[src/rtl/gost_mod_sub_iter_if.sv]
// Operand/result handshake bundle for gost_mod_sub_iter.
// oborrow exists only when GOST_SUB_BORROW_OUT_EN is defined.
interface gost_mod_sub_iter_if #(
    parameter int N = 32
);
    logic         ivalid;
    logic         oready;
    logic [N-1:0] ia;
    logic [N-1:0] ib;
    logic         ovalid;
    logic         iready;
    logic [N-1:0] odiff;
`ifdef GOST_SUB_BORROW_OUT_EN
    logic         oborrow;
`endif

    modport master (
        output ivalid, ia, ib, iready,
`ifdef GOST_SUB_BORROW_OUT_EN
        input  oborrow,
`endif
        input  oready, ovalid, odiff
    );

    modport slave (
        input  ivalid, ia, ib, iready,
`ifdef GOST_SUB_BORROW_OUT_EN
        output oborrow,
`endif
        output oready, ovalid, odiff
    );
endinterface

[src/rtl/gost_mod_sub_iter.sv]
// Iterative mod-2^N subtractor: one Kogge-Stone prefix level per clock.
// Optional oborrow output enabled by GOST_SUB_BORROW_OUT_EN.
module gost_mod_sub_iter #(
    parameter int N = 32
) (
    input  logic                iclk,
    input  logic                irst_n,
    gost_mod_sub_iter_if.slave  bus
);
    localparam int L  = $clog2(N);
    localparam int CW = $clog2(L) + 1;

    typedef enum logic [1:0] {
        IDLE,
        CALC,
        DONE
    } state_t;

    state_t        state;
    logic [CW-1:0] cnt;
    logic [N-1:0]  g;
    logic [N-1:0]  p;
    logic [N-1:0]  p0;
    logic [N-1:0]  g_nxt;
    logic [N-1:0]  p_nxt;
    logic [N-1:0]  p_in;
    logic [N-1:0]  g_in;
    logic [N-1:0]  diff;
    logic          valid;
    logic          ready;
`ifdef GOST_SUB_BORROW_OUT_EN
    logic          borrow;
`endif

    // a - b computed as a + ~b + 1
    assign p_in = bus.ia ^ ~bus.ib;
    assign g_in = (bus.ia & ~bus.ib) | {{(N-1){1'b0}}, p_in[0]};

    always_comb begin
        g_nxt = g;
        p_nxt = p;
        for (int k = 0; k < L; k++) begin
            if (cnt == CW'(k)) begin
                for (int i = 2**k; i < N; i++) begin
                    g_nxt[i] = g[i] | (p[i] & g[i-2**k]);
                    p_nxt[i] = p[i] & p[i-2**k];
                end
            end
        end
    end

    always_ff @(posedge iclk or negedge irst_n) begin
        if (!irst_n) begin
            state  <= IDLE;
            cnt    <= '0;
            g      <= '0;
            p      <= '0;
            p0     <= '0;
            diff   <= '0;
            valid  <= 1'b0;
            ready  <= 1'b0;
`ifdef GOST_SUB_BORROW_OUT_EN
            borrow <= 1'b0;
`endif
        end else begin
            unique case (state)
                IDLE: begin
                    ready <= 1'b1;
                    if (bus.ivalid && ready) begin
                        p     <= p_in;
                        p0    <= p_in;
                        g     <= g_in;
                        cnt   <= '0;
                        ready <= 1'b0;
                        state <= CALC;
                    end
                end
                CALC: begin
                    // final pass turns the fully resolved carries into the result
                    if (cnt == CW'(L)) begin
                        diff  <= p0 ^ {g[N-2:0], 1'b1};
                        valid <= 1'b1;
`ifdef GOST_SUB_BORROW_OUT_EN
                        borrow <= ~g[N-1];
`endif
                        state <= DONE;
                    end else begin
                        g   <= g_nxt;
                        p   <= p_nxt;
                        cnt <= cnt + 1'b1;
                    end
                end
                DONE: begin
                    if (bus.iready) begin
                        valid <= 1'b0;
                        ready <= 1'b1;
                        state <= IDLE;
                    end
                end
                default: state <= IDLE;
            endcase
        end
    end

    assign bus.odiff  = diff;
    assign bus.ovalid = valid;
    assign bus.oready = ready;
`ifdef GOST_SUB_BORROW_OUT_EN
    assign bus.oborrow = borrow;
`endif
endmodule

[src/flat_wrapper.sv]
// flat-port wrapper written by rule: the top's interface ports become plain ports
module gost_mod_sub_iter_flat 
#(
    parameter int N = 32
)
  (iclk, irst_n, bus_ivalid, bus_ia, bus_ib, bus_iready, bus_oready, bus_ovalid, bus_odiff);
  gost_mod_sub_iter_if #(.N(N)) bus_i ();
  input  logic iclk;
  input  logic irst_n;
  input wire logic [$bits(bus_i.ivalid)-1:0] bus_ivalid;
  input wire logic [$bits(bus_i.ia)-1:0] bus_ia;
  input wire logic [$bits(bus_i.ib)-1:0] bus_ib;
  input wire logic [$bits(bus_i.iready)-1:0] bus_iready;
  output wire logic [$bits(bus_i.oready)-1:0] bus_oready;
  output wire logic [$bits(bus_i.ovalid)-1:0] bus_ovalid;
  output wire logic [$bits(bus_i.odiff)-1:0] bus_odiff;
  assign bus_i.ivalid = bus_ivalid;
  assign bus_i.ia = bus_ia;
  assign bus_i.ib = bus_ib;
  assign bus_i.iready = bus_iready;
  assign bus_oready = bus_i.oready;
  assign bus_ovalid = bus_i.ovalid;
  assign bus_odiff = bus_i.odiff;
  gost_mod_sub_iter #(.N(N)) u_core (.iclk(iclk), .irst_n(irst_n), .bus(bus_i));
endmodule
[config.mk]
export PLATFORM = asap7
export DESIGN_NAME = gost_mod_sub_iter_flat
export DESIGN_NICKNAME = d
export VERILOG_FILES = /design/src/rtl/gost_mod_sub_iter_if.sv /design/src/rtl/gost_mod_sub_iter.sv /design/src/flat_wrapper.sv
export SDC_FILE = /design/constraint.sdc
export NUM_CORES = 1
export LEC_CHECK = 0
export BUFFER_PORTS_ARGS = -buffer_cell BUFx2_ASAP7_75t_R
export CORE_MARGIN = 1
export CORE_UTILIZATION = 33
export CORNER = BC
export DETAILED_ROUTE_END_ITERATION = 8
export GPL_TIMING_DRIVEN = 0
export SYNTH_ARGS = -nofsm -noshare
export SYNTH_HDL_FRONTEND = slang
export SYNTH_SLANG_ARGS = --single-unit
[constraint.sdc]
# times in ps, capacitances in fF
create_clock -name iclk -period 570 [get_ports iclk]
set_clock_uncertainty 10 [all_clocks]
set_input_delay 85.5 -clock iclk [delete_from_list [all_inputs] [get_ports iclk]]
set_output_delay 85.5 -clock iclk [all_outputs]
set_load 10 [all_outputs]
==> run_results.csv, run 1 <==
group,metric,value,unit
finish,fill_cells,2113,
outcome,status,"finished clean",
yosys,yosysSeqAreaShare,36.57,%
yosys,synth_cell_type_count,40,
finish,drive_above_1_share,39.86,%
drt,vias,11520,
drt,firstDrtPassIters,4,
drt,wl,4296,um
clock_network,cts_buffers,17,
placement,place_inst,1395,
floorplan,initial_utilization,33.52,%
yosys,synth_top_area_share,36.57,%
finish,postLayoutCoreUtil,39.06,%
clock_network,holdBufCountCts,0,
floorplan,io-pin-count,102,
timing,period_share,44.01,%
setup_path,cp.buffers_inverters,3,
timing,setup_tns,0,ps
drt,ant_nets,0,
yosys,yosysWarningCount,1,
floorplan,coreArea,414.4,um2
drt,wl_per_cell,3.011,um
setup_path,cp_slowest_cell,"DFFASRHQNx1",
placement,dp_hpwl,3215,um
clock_network,htree_levels,4,
setup_path,path_class,"flop to flop",
setup_path,crit_arrival,290,ps
timing,finalSetupViolations,0,
setup_path,cp_common_cell,"BUFx3",
yosys,synth.avg_cell_area,0.1377,um2
drt,vias_per_cell,8.071,
drt,drtIter0Drc,346,
setup_path,cp-start-kind,"flop",
timing,min_period,250.9,ps
global_route,grt_first_pass_wirelength,6181,um
global_route,overflow,0,
yosys,netlist_area,138.9,um2
clock_network,cts-resized-gates,0,
timing,tightest_slew,138.8,ps
setup_path,timing.rr.end,"u_core.bus.odiff[16]",
timing,maxSlewViolCount,0,
placement,place_area,157.1,um2
clock_network,cts.clk_slew.worst_paths,12,ps
clock_network,cts_num_sinks,134,
timing,worst_hold_slack,15.64,ps
power_and_ir_drop,p_per_area,19850,nW/um2
finish,diodes,0,
global_route,grt_pass1_vias,10000,
placement,io_buffers,101,
power_and_ir_drop,peakVddDrop,3.946,mV
setup_path,rrSetupSlack,319,ps
yosys,yosys_register_bits,134,
setup_path,worstReg2RegStart,"u_core.cnt[0]",
clock_network,cts_tree,"built",
global_route,track_usage,10.10,%
finish,syn_to_final_growth,16.54,%
power_and_ir_drop,p_leak,84.68,nW
yosys,synth_top_area_cell,"DFFASRHQNx1",
timing,fmaxAchievable,3.986,GHz
global_route,grt_max_degree,56,
floorplan,die_x,22.52,um
setup_path,cp.required,609,ps
timing,finalHoldViolCount,0,
clock_network,post-cts-setup-buffers,0,
setup_path,crit_start,"u_core.cnt[0]",
floorplan,die-area,507.0,um2
hold_path,hp-class,"primary input to asynchronous set/reset pin",
drt,drc,0,
setup_path,cp_max_fo,10,
floorplan,die_h,22.52,um
setup_path,cp.depth,7,
placement,gp_congestion,0.6646,
clock_network,cts.root.buffer_cell,"BUFx4",
finish,fin_nets,1332,
timing,slew_headroom,56.64,%
setup_path,worstPathCellList,"BUFx6f, OR4x1, OR2x2, BUFx3, BUFx3, NAND2x1, OA21x2",
clock_network,clock_latency,69,ps
yosys,syn_inst,1009,
finish,fin_cells,1427,
clock_network,clockBufferDepth,2,
setup_path,end_kind,"flop",
setup_path,r2r_cells,7,
setup_path,endpoint,"u_core.bus.odiff[16]",
finish,final_area,161.9,um2
floorplan,rows,75,
timing,rsz0062_at_grt,"false",
yosys,synthTopCellsByArea,"DFFASRHQNx1, OA21x2, OAI21x1",
run,drv_cap,0,
setup_path,critPathTopFamily,"buffers and inverters",
setup_path,slowest_delay,54,ps
per-stage QoR:
stage          power [mW]  setup WS, ps
3_5_place_dp        2.841         289.0
2_1_floorplan       2.494         338.9
4_1_cts             3.199         316.4
6_report            3.213         319.1
3_3_place_gp        2.836         287.6
5_1_grt             3.298         313.9
area by class of cell:
cell class	instances	area, um2	share of cell area (%)
multi-input combinational	680	75.99	46.94
timing repair buffer	103	8.019	4.954
inverter	101	4.491	2.774
tap	150	4.374	2.702
buffer	93	7.582	4.683
clock buffer	21	3.864	2.387
sequential	134	50.80	31.38
clock inverter	11	0.9040	0.5584
tie	134	5.861	3.621
layer usage:
| metal | global-route usage [%] | wire length [um] | vias to the layer above |
|---|---|---|---|
| M7 | 0.1110 | 5 | - |
| M6 | 0 | 3 | 2 |
| M5 | 2.711 | 146 | 6 |
| M4 | 3.309 | 511 | 149 |
| M3 | 19.77 | 2032 | 912 |
| M2 | 23.61 | 1597 | 6487 |
| M1 | - | - | 3962 |
cell usage in the layout, fill, tap and decap left out, types with 18 or more instances in the layout:
cell type / count
AO22x1: 18
NAND2x1: 90
XOR2x2: 31
INVx1: 97
TIEHIx1: 134
AO21x1: 75
OR3x1: 40
XNOR2x2: 33
OAI21x1: 69
OA21x2: 126
AO221x1: 22
OA211x2: 31
BUFx2: 172
DFFASRHQNx1: 134
cells in the mapped netlist (all sizes together):
master	number
DFFASRHQN	134
OA21	126
INV	101
BUF	93
NAND2	90
AO21	76
OAI21	69
OR3	42
XNOR2	33
OA211	31
XOR2	31
AO221	22
AO22	19
OA222	16
AND4	15
AND2	14
AND3	14
AOI21	13
OR4	13
AO32	12
NOR2	11
AO222	10
OAI22	7
OA22	6
AOI211	3
OR2	3
AOI22	2
AO211	1
OR5	1
TIEHI	1
worst min path at each step:
| stage | cells after the start | start | to |
|---|---|---|---|
| after floorplan | 1 | u_core.p0[0] | u_core.p0[0] |
| after global placement | 1 | u_core.p0[0] | u_core.p0[0] |
| after detailed placement | 1 | u_core.p0[0] | u_core.p0[0] |
| after CTS | 1 | irst_n | u_core.g[10] |
| after global routing | 1 | irst_n | u_core.bus.odiff[7] |
| final | 1 | irst_n | u_core.bus.odiff[12] |
report_power, final:
group	internal, mW	total [mW]	switching, mW
combinational	0.974	2.08	1.11
sequential	0.593	0.775	0.182
clock	0.199	0.354	0.156
sequential cells by signal, indices dropped and copies added, names as in the netlist:
register           cells
u_core.p0             32
u_core.state           2
u_core.bus.oready      1
u_core.cnt             4
u_core.p              31
u_core.bus.ovalid      1
u_core.g              31
u_core.bus.odiff      32
cells by family after synthesis:
group,after synthesis,share of synthesized area [%]
buffers and inverters,194,8.691
other,1,0.03149
AO/OA/AOI/OAI,413,34.06
AND/OR/NAND/NOR,203,13.26
XOR/XNOR,64,7.390
flip-flops,134,36.57
No activity file was read; power rests on OpenSTA's default activity.
==> inputs of run 2 (changes only) <==
Settings changed: ABC_AREA set to 1.
Clock period 570 ps to 260 ps, I/O delays scaled along.
==> run_results.csv, run 2 <==
group,metric,value,unit
outcome,status,"finished clean",
drt,firstDrtPassIters,4,
yosys,yosys_register_bits,134,
placement,place_inst,1565,
yosys,synth_common_cells,"INVx1, OAI21x1, DFFASRHQNx1, AO21x1",
clock_network,cts.clk_slew.worst_paths,12,ps
setup_path,endpoint,"u_core.g[3]",
yosys,synth_top_area_cell,"DFFASRHQNx1",
timing,fmaxAchievable,3.923,GHz
placement,place_area,167.9,um2
drt,drc,0,
setup_path,rrSetupSlack,5,ps
floorplan,die_h,23.28,um
power_and_ir_drop,clockPowerShare,11.1,%
setup_path,timing.rr.end,"u_core.g[3]",
global_route,grt_max_degree,56,
power_and_ir_drop,p_leak,94.95,nW
yosys,synth_top_area_share,33.98,%
finish,final_area,182.3,um2
finish,layout_commonest_cell,"BUFx2",
yosys,yosysSeqAreaShare,33.98,%
global_route,overflow,0,
finish,fin_nets,1614,
yosys,syn_inst,1173,
global_route,grt_first_pass_wirelength,6283,um
setup_path,crit_arrival,295,ps
placement,gp_congestion,0.6392,
timing,setup_tns,0,ps
clock_network,cts_buffers,17,
drt,vias_per_cell,6.950,
drt,vias,11920,
floorplan,die_x,23.28,um
timing,maxSlewViolCount,0,
clock_network,cts.root.buffer_cell,"BUFx4",
power_and_ir_drop,switching_power,3.730,mW
yosys,netlist_area,149.5,um2
timing,finalSetupViolations,0,
run,drv_cap,0,
floorplan,die-area,542.1,um2
global_route,grt_pass1_vias,10780,
floorplan,initial_utilization,33.45,%
setup_path,cp_max_fo,10,
floorplan,rows,78,
clock_network,cts_num_sinks,134,
drt,wl,4200,um
drt,wl_m3,2076,um
setup_path,path_class,"flop to flop",
power_and_ir_drop,p_per_area,41140,nW/um2
finish,syn_to_final_growth,21.93,%
clock_network,htree_levels,4,
yosys,yosysWarningCount,1,
drt,wl_m2,1643,um
yosys,synth.most_common_cell,"INVx1",
timing,slew_headroom,64.27,%
floorplan,io-pin-count,102,
setup_path,end_kind,"flop",
finish,drive_above_1_share,33.55,%
hold_path,hp-class,"primary input to asynchronous set/reset pin",
drt,drtIter0Drc,184,
power_and_ir_drop,seq_power_share,22.1,%
power_and_ir_drop,power_frac_comb,66.8,%
power_and_ir_drop,switching_share,49.74,%
timing,fin_ws,5.124,ps
yosys,synthTopCellsByArea,"DFFASRHQNx1, OAI21x1, AOI21x1",
placement,dpl_worst_slack,-10.80,ps
setup_path,crit_start,"u_core.cnt[0]",
drt,wl_per_cell,2.449,um
finish,diodes,0,
finish,fin_cells,1715,
clock_network,clock_latency,65,ps
clock_network,cts_tree,"built",
timing,tightest_slew,114.3,ps
floorplan,coreArea,446.9,um2
drt,ant_nets,0,
placement,io_buffers,101,
setup_path,cp.required,300,ps
timing,worst_hold_slack,1.989,ps
setup_path,cp-start-kind,"flop",
timing,min_period,254.9,ps
yosys,synth_flop_cell,"DFFASRHQNx1",
yosys,ys_async_sr_fraction,100.0,%
timing,finalHoldViolCount,0,
placement,dp_hpwl,3282,um
finish,layout_common_cells,"BUFx2, INVx1, OAI21x1",
setup_path,worstReg2RegStart,"u_core.cnt[0]",
power_and_ir_drop,power.internal,3.769,mW
power_and_ir_drop,peakVddDrop,10.83,mV
clock_network,clockBufferDepth,2,
finish,postLayoutCoreUtil,40.78,%
global_route,track_usage,9.623,%
power_and_ir_drop,p_total,7.498,mW
timing,period_share,98.03,%
setup_path,r2r_cells,11,
yosys,synth.avg_cell_area,0.1274,um2
yosys,synth_cell_type_count,33,
drt,wl_m4,383,um
run 2: changes by cell type after synthesis, sizes merged, moves of 42 or more:
| cell | change |
|---|---|
| OA21 | -45 |
| AOI21 | +85 |
| OAI21 | +86 |
| OR3 | -42 |
| INV | +78 |
| NOR2 | +87 |
run 2: worst min-delay path by stage:
stage | start | end | depth (start not counted)
floorplan | irst_n | u_core.bus.odiff[0] | 0
finish | irst_n | u_core.g[15] | 4
detailed placement | u_core.p0[18] | u_core.p0[18] | 1
CTS | bus_ia[22] | u_core.g[22] | 5
global placement | u_core.p0[27] | u_core.p0[27] | 1
global route | bus_ia[30] | u_core.g[30] | 5
run 2: kinds of logic (layout without fill, tap and decap cells):
group                  after synthesis  in the layout  share of synthesized area (%)
other                                1            134                        0.02926
AND/OR/NAND/NOR                    259            259                          16.52
flip-flops                         134            134                          33.98
buffers and inverters              256            509                          9.509
XOR/XNOR                            54             54                          5.793
AO/OA/AOI/OAI                      469            469                          34.17
run 2: power by group through the flow:
stage	Clock, mW	Combinational (mW)	Sequential, mW
after floorplan	0	4.11	1.60
after global routing	0.874	5.19	1.68
after detailed placement	0	4.79	1.68
after global placement	0	4.76	1.69
after CTS	0.845	4.92	1.66
final	0.834	5.01	1.66
run 2: metal layers:
metal | GRT usage [%] | vias up | part of all wire, %
M7 | 0 | - | 0
M1 | - | 4403 | -
M6 | 0 | 0 | 0
M3 | 19.67 | 716 | 49
M5 | 1.990 | 0 | 2.3
M2 | 22.68 | 6706 | 39
M4 | 2.538 | 95 | 9.1
run 2: worst max-delay path, stage by stage (launching register included):
cell and delay, ps:
DFFASRHQNx1 54, BUFx6f 19, NOR2x2 12, NAND2x2 13, NAND2x2 9, NAND2x2 18, NAND2x1 13, BUFx3 23
OAI22x1 27, NAND2x1 12, AOI21x1 10, BUFx2 15
run 2: cell type report:
cell class / instances / area (um2)
multi-input combinational: 782 / 84.61
sequential: 134 / 50.80
inverter: 179 / 8.034
timing repair buffer: 224 / 17.15
tap: 156 / 4.549
clock buffer: 26 / 4.753
buffer: 74 / 6.080
tie: 134 / 5.861
fill: 2373 / 264.7
clock inverter: 6 / 0.4520
run 2: repair_timing:
action | CTS | global route
hold endpoints to repair | 80 | 2
resized for setup | 1 | 9
pin swaps | 0 | 3
setup buffers | 6 | 7
endpoints found under the setup margin | 36 | 45
hold buffers | 106 | 2
==> inputs of run 3 (changes only) <==
Settings changed: CTS_BUF_LIST set to BUFx2_ASAP7_75t_R BUFx4_ASAP7_75t_R BUFx8_ASAP7_75t_R.
==> run_results.csv, run 3 (same netlist as run 2, synthesis figures left out) <==
group,metric,value,unit
global_route,m4_usage,2.603,%
finish,postLayoutCoreUtil,40.22,%
drt,wl_per_cell,2.465,um
setup_path,cp.required,295,ps
finish,fin_cells,1693,
floorplan,die_x,23.28,um
hold_path,hp-start,"bus_ia[3]",
drt,wl_m4,403,um
placement,io_buffers,101,
power_and_ir_drop,p_leak,92.65,nW
global_route,grt-busiest-layer,"M2",
placement,dp_hpwl,3282,um
drt,vias,11770,
drt,wl,4174,um
power_and_ir_drop,peakVddDrop,10.82,mV
floorplan,io-pin-count,102,
timing,min_period,254.1,ps
clock_network,htree_levels,4,
global_route,grt_pass1_vias,10670,
timing,finalSetupViolations,0,
floorplan,coreArea,446.9,um2
timing,setup_tns,0,ps
global_route,grt_first_pass_wirelength,6252,um
timing,finalHoldViolCount,0,
setup_path,cp.buffers_inverters,4,
clock_network,cts_num_sinks,134,
setup_path,rrSetupSlack,6,ps
setup_path,end_kind,"flop",
timing,fin_ws,5.920,ps
setup_path,slowest_delay,55,ps
placement,gp_congestion,0.6392,
finish,drive_above_1_share,32.60,%
placement,place_inst,1565,
finish,layout_common_cells,"BUFx2, INVx1, OAI21x1",
clock_network,cts.root.buffer_cell,"BUFx4",
setup_path,cp_max_fo,10,
clock_network,cts_buffers,17,
timing,tightest_slew,116.4,ps
run,drv_cap,0,
drt,drc,0,
timing,rsz0062_at_grt,"false",
drt,wl_m2,1613,um
drt,ant_nets,0,
timing,fmaxAchievable,3.936,GHz
floorplan,die-area,542.1,um2
setup_path,cp-start-kind,"flop",
setup_path,worstPathCellList,"INVx2, NOR2x1, NAND2x2, INVx1, BUFx3, BUFx2, AO21x1, OAI21x1, AOI21x1, OAI21x1",
global_route,grt_util_m2,22.61,%
setup_path,path_class,"flop to flop",
clock_network,clock_latency,63,ps
clock_network,cts.clk_slew.worst_paths,14,ps
finish,syn_to_final_growth,20.26,%
drt,drtIter0Drc,189,
power_and_ir_drop,p_per_area,40490,nW/um2
floorplan,initial_utilization,33.45,%
setup_path,cp_slowest_cell,"DFFASRHQNx1",
global_route,track_usage,9.565,%
finish,fill_cells,2380,
setup_path,crit_arrival,289,ps
floorplan,die_h,23.28,um
global_route,overflow,0,
placement,dpl_worst_slack,-10.80,ps
clock_network,clockBufferDepth,2,
setup_path,worstReg2RegStart,"u_core.cnt[0]",
clock_network,cts_tree,"built",
timing,period_share,97.72,%
setup_path,critPathTopFamily,"buffers and inverters",
drt,vias_per_cell,6.952,
drt,firstDrtPassIters,4,
drt,wl_m3,2061,um
finish,layout_commonest_cell,"BUFx2",
outcome,status,"finished clean",
floorplan,rows,78,
timing,maxSlewViolCount,0,
timing,slew_headroom,63.62,%
setup_path,crit_start,"u_core.cnt[0]",
finish,fin_nets,1592,
global_route,grt_max_degree,56,
finish,diodes,0,
global_route,grt_use_m3,19.52,%
hold_path,hp-class,"primary input to flop",
setup_path,cp_common_cell,"OAI21x1",
[run 3: cell types whose count changed in the layout (fill, tap and decap cells not counted)]
cell and change:
BUFx8 +16, BUFx12 -2, BUFx4f -1, INVx2 +2, BUFx6f +1, BUFx3 -8, BUFx10 -16, BUFx2 -14
[run 3: timing repair]
item / in CTS / in global routing
pin swaps: 0 / 2
endpoints found under the hold margin: 72 / 2
hold buffers: 90 / 2
gates resized for setup: 0 / 8
setup buffers: 6 / 2
endpoints found under the setup margin: 36 / 38
[run 3: routing by layer]
metal | vias to the layer above | share of wire (%)
M1 | 4359 | -
M2 | 6570 | 39
M3 | 741 | 49
M4 | 99 | 9.7
M5 | 0 | 2.3
M6 | 0 | 0
M7 | - | 0
[run 3: worst min-delay path, delay by kind of cell]
family	cells	cell delay, ps
buffers and inverters	3	29
AO/OA/AOI/OAI	2	20
[run 3: final timing paths]
path | cells after the start | endpoint
worst max-delay path | 10 | u_core.p[19]
worst min-delay path | 5 | u_core.g[3]
worst max register to register | 10 | u_core.p[19]
worst min register to register | 1 | u_core.p0[23]
max in group asynchronous | 4 | u_core.bus.odiff[11]
min in group asynchronous | 4 | u_core.p[4]
[run 3: area by class of cell]
class / count / area, um2 / area share, %
Clock inverter: 8 / 0.5686 / 0.3163
Tap cell: 156 / 4.549 / 2.530
Timing Repair Buffer: 203 / 15.54 / 8.646
Clock buffer: 24 / 3.820 / 2.125
Multi-Input combinational cell: 782 / 84.61 / 47.06
Sequential cell: 134 / 50.80 / 28.26
Tie cell: 134 / 5.861 / 3.260
Inverter: 179 / 8.034 / 4.469
Buffer: 73 / 5.992 / 3.333
[run 3: stage by stage]
stage | area (um2) | hold slack (ps) | power (mW)
after floorplan | 155.3 | 12.10 | 5.711
final | 179.8 | 2.933 | 7.278
after global routing | 179.8 | 0.2057 | 7.520
after CTS | 179.4 | 1.249 | 7.255
after global placement | 167.2 | 29.05 | 6.451
after detailed placement | 167.9 | 29.54 | 6.472
[run 3: power by group]
part	switching [mW]	total [mW]	internal [mW]
Clock	0.308	0.694	0.386
Combinational	2.98	4.93	1.95
Sequential	0.408	1.66	1.25
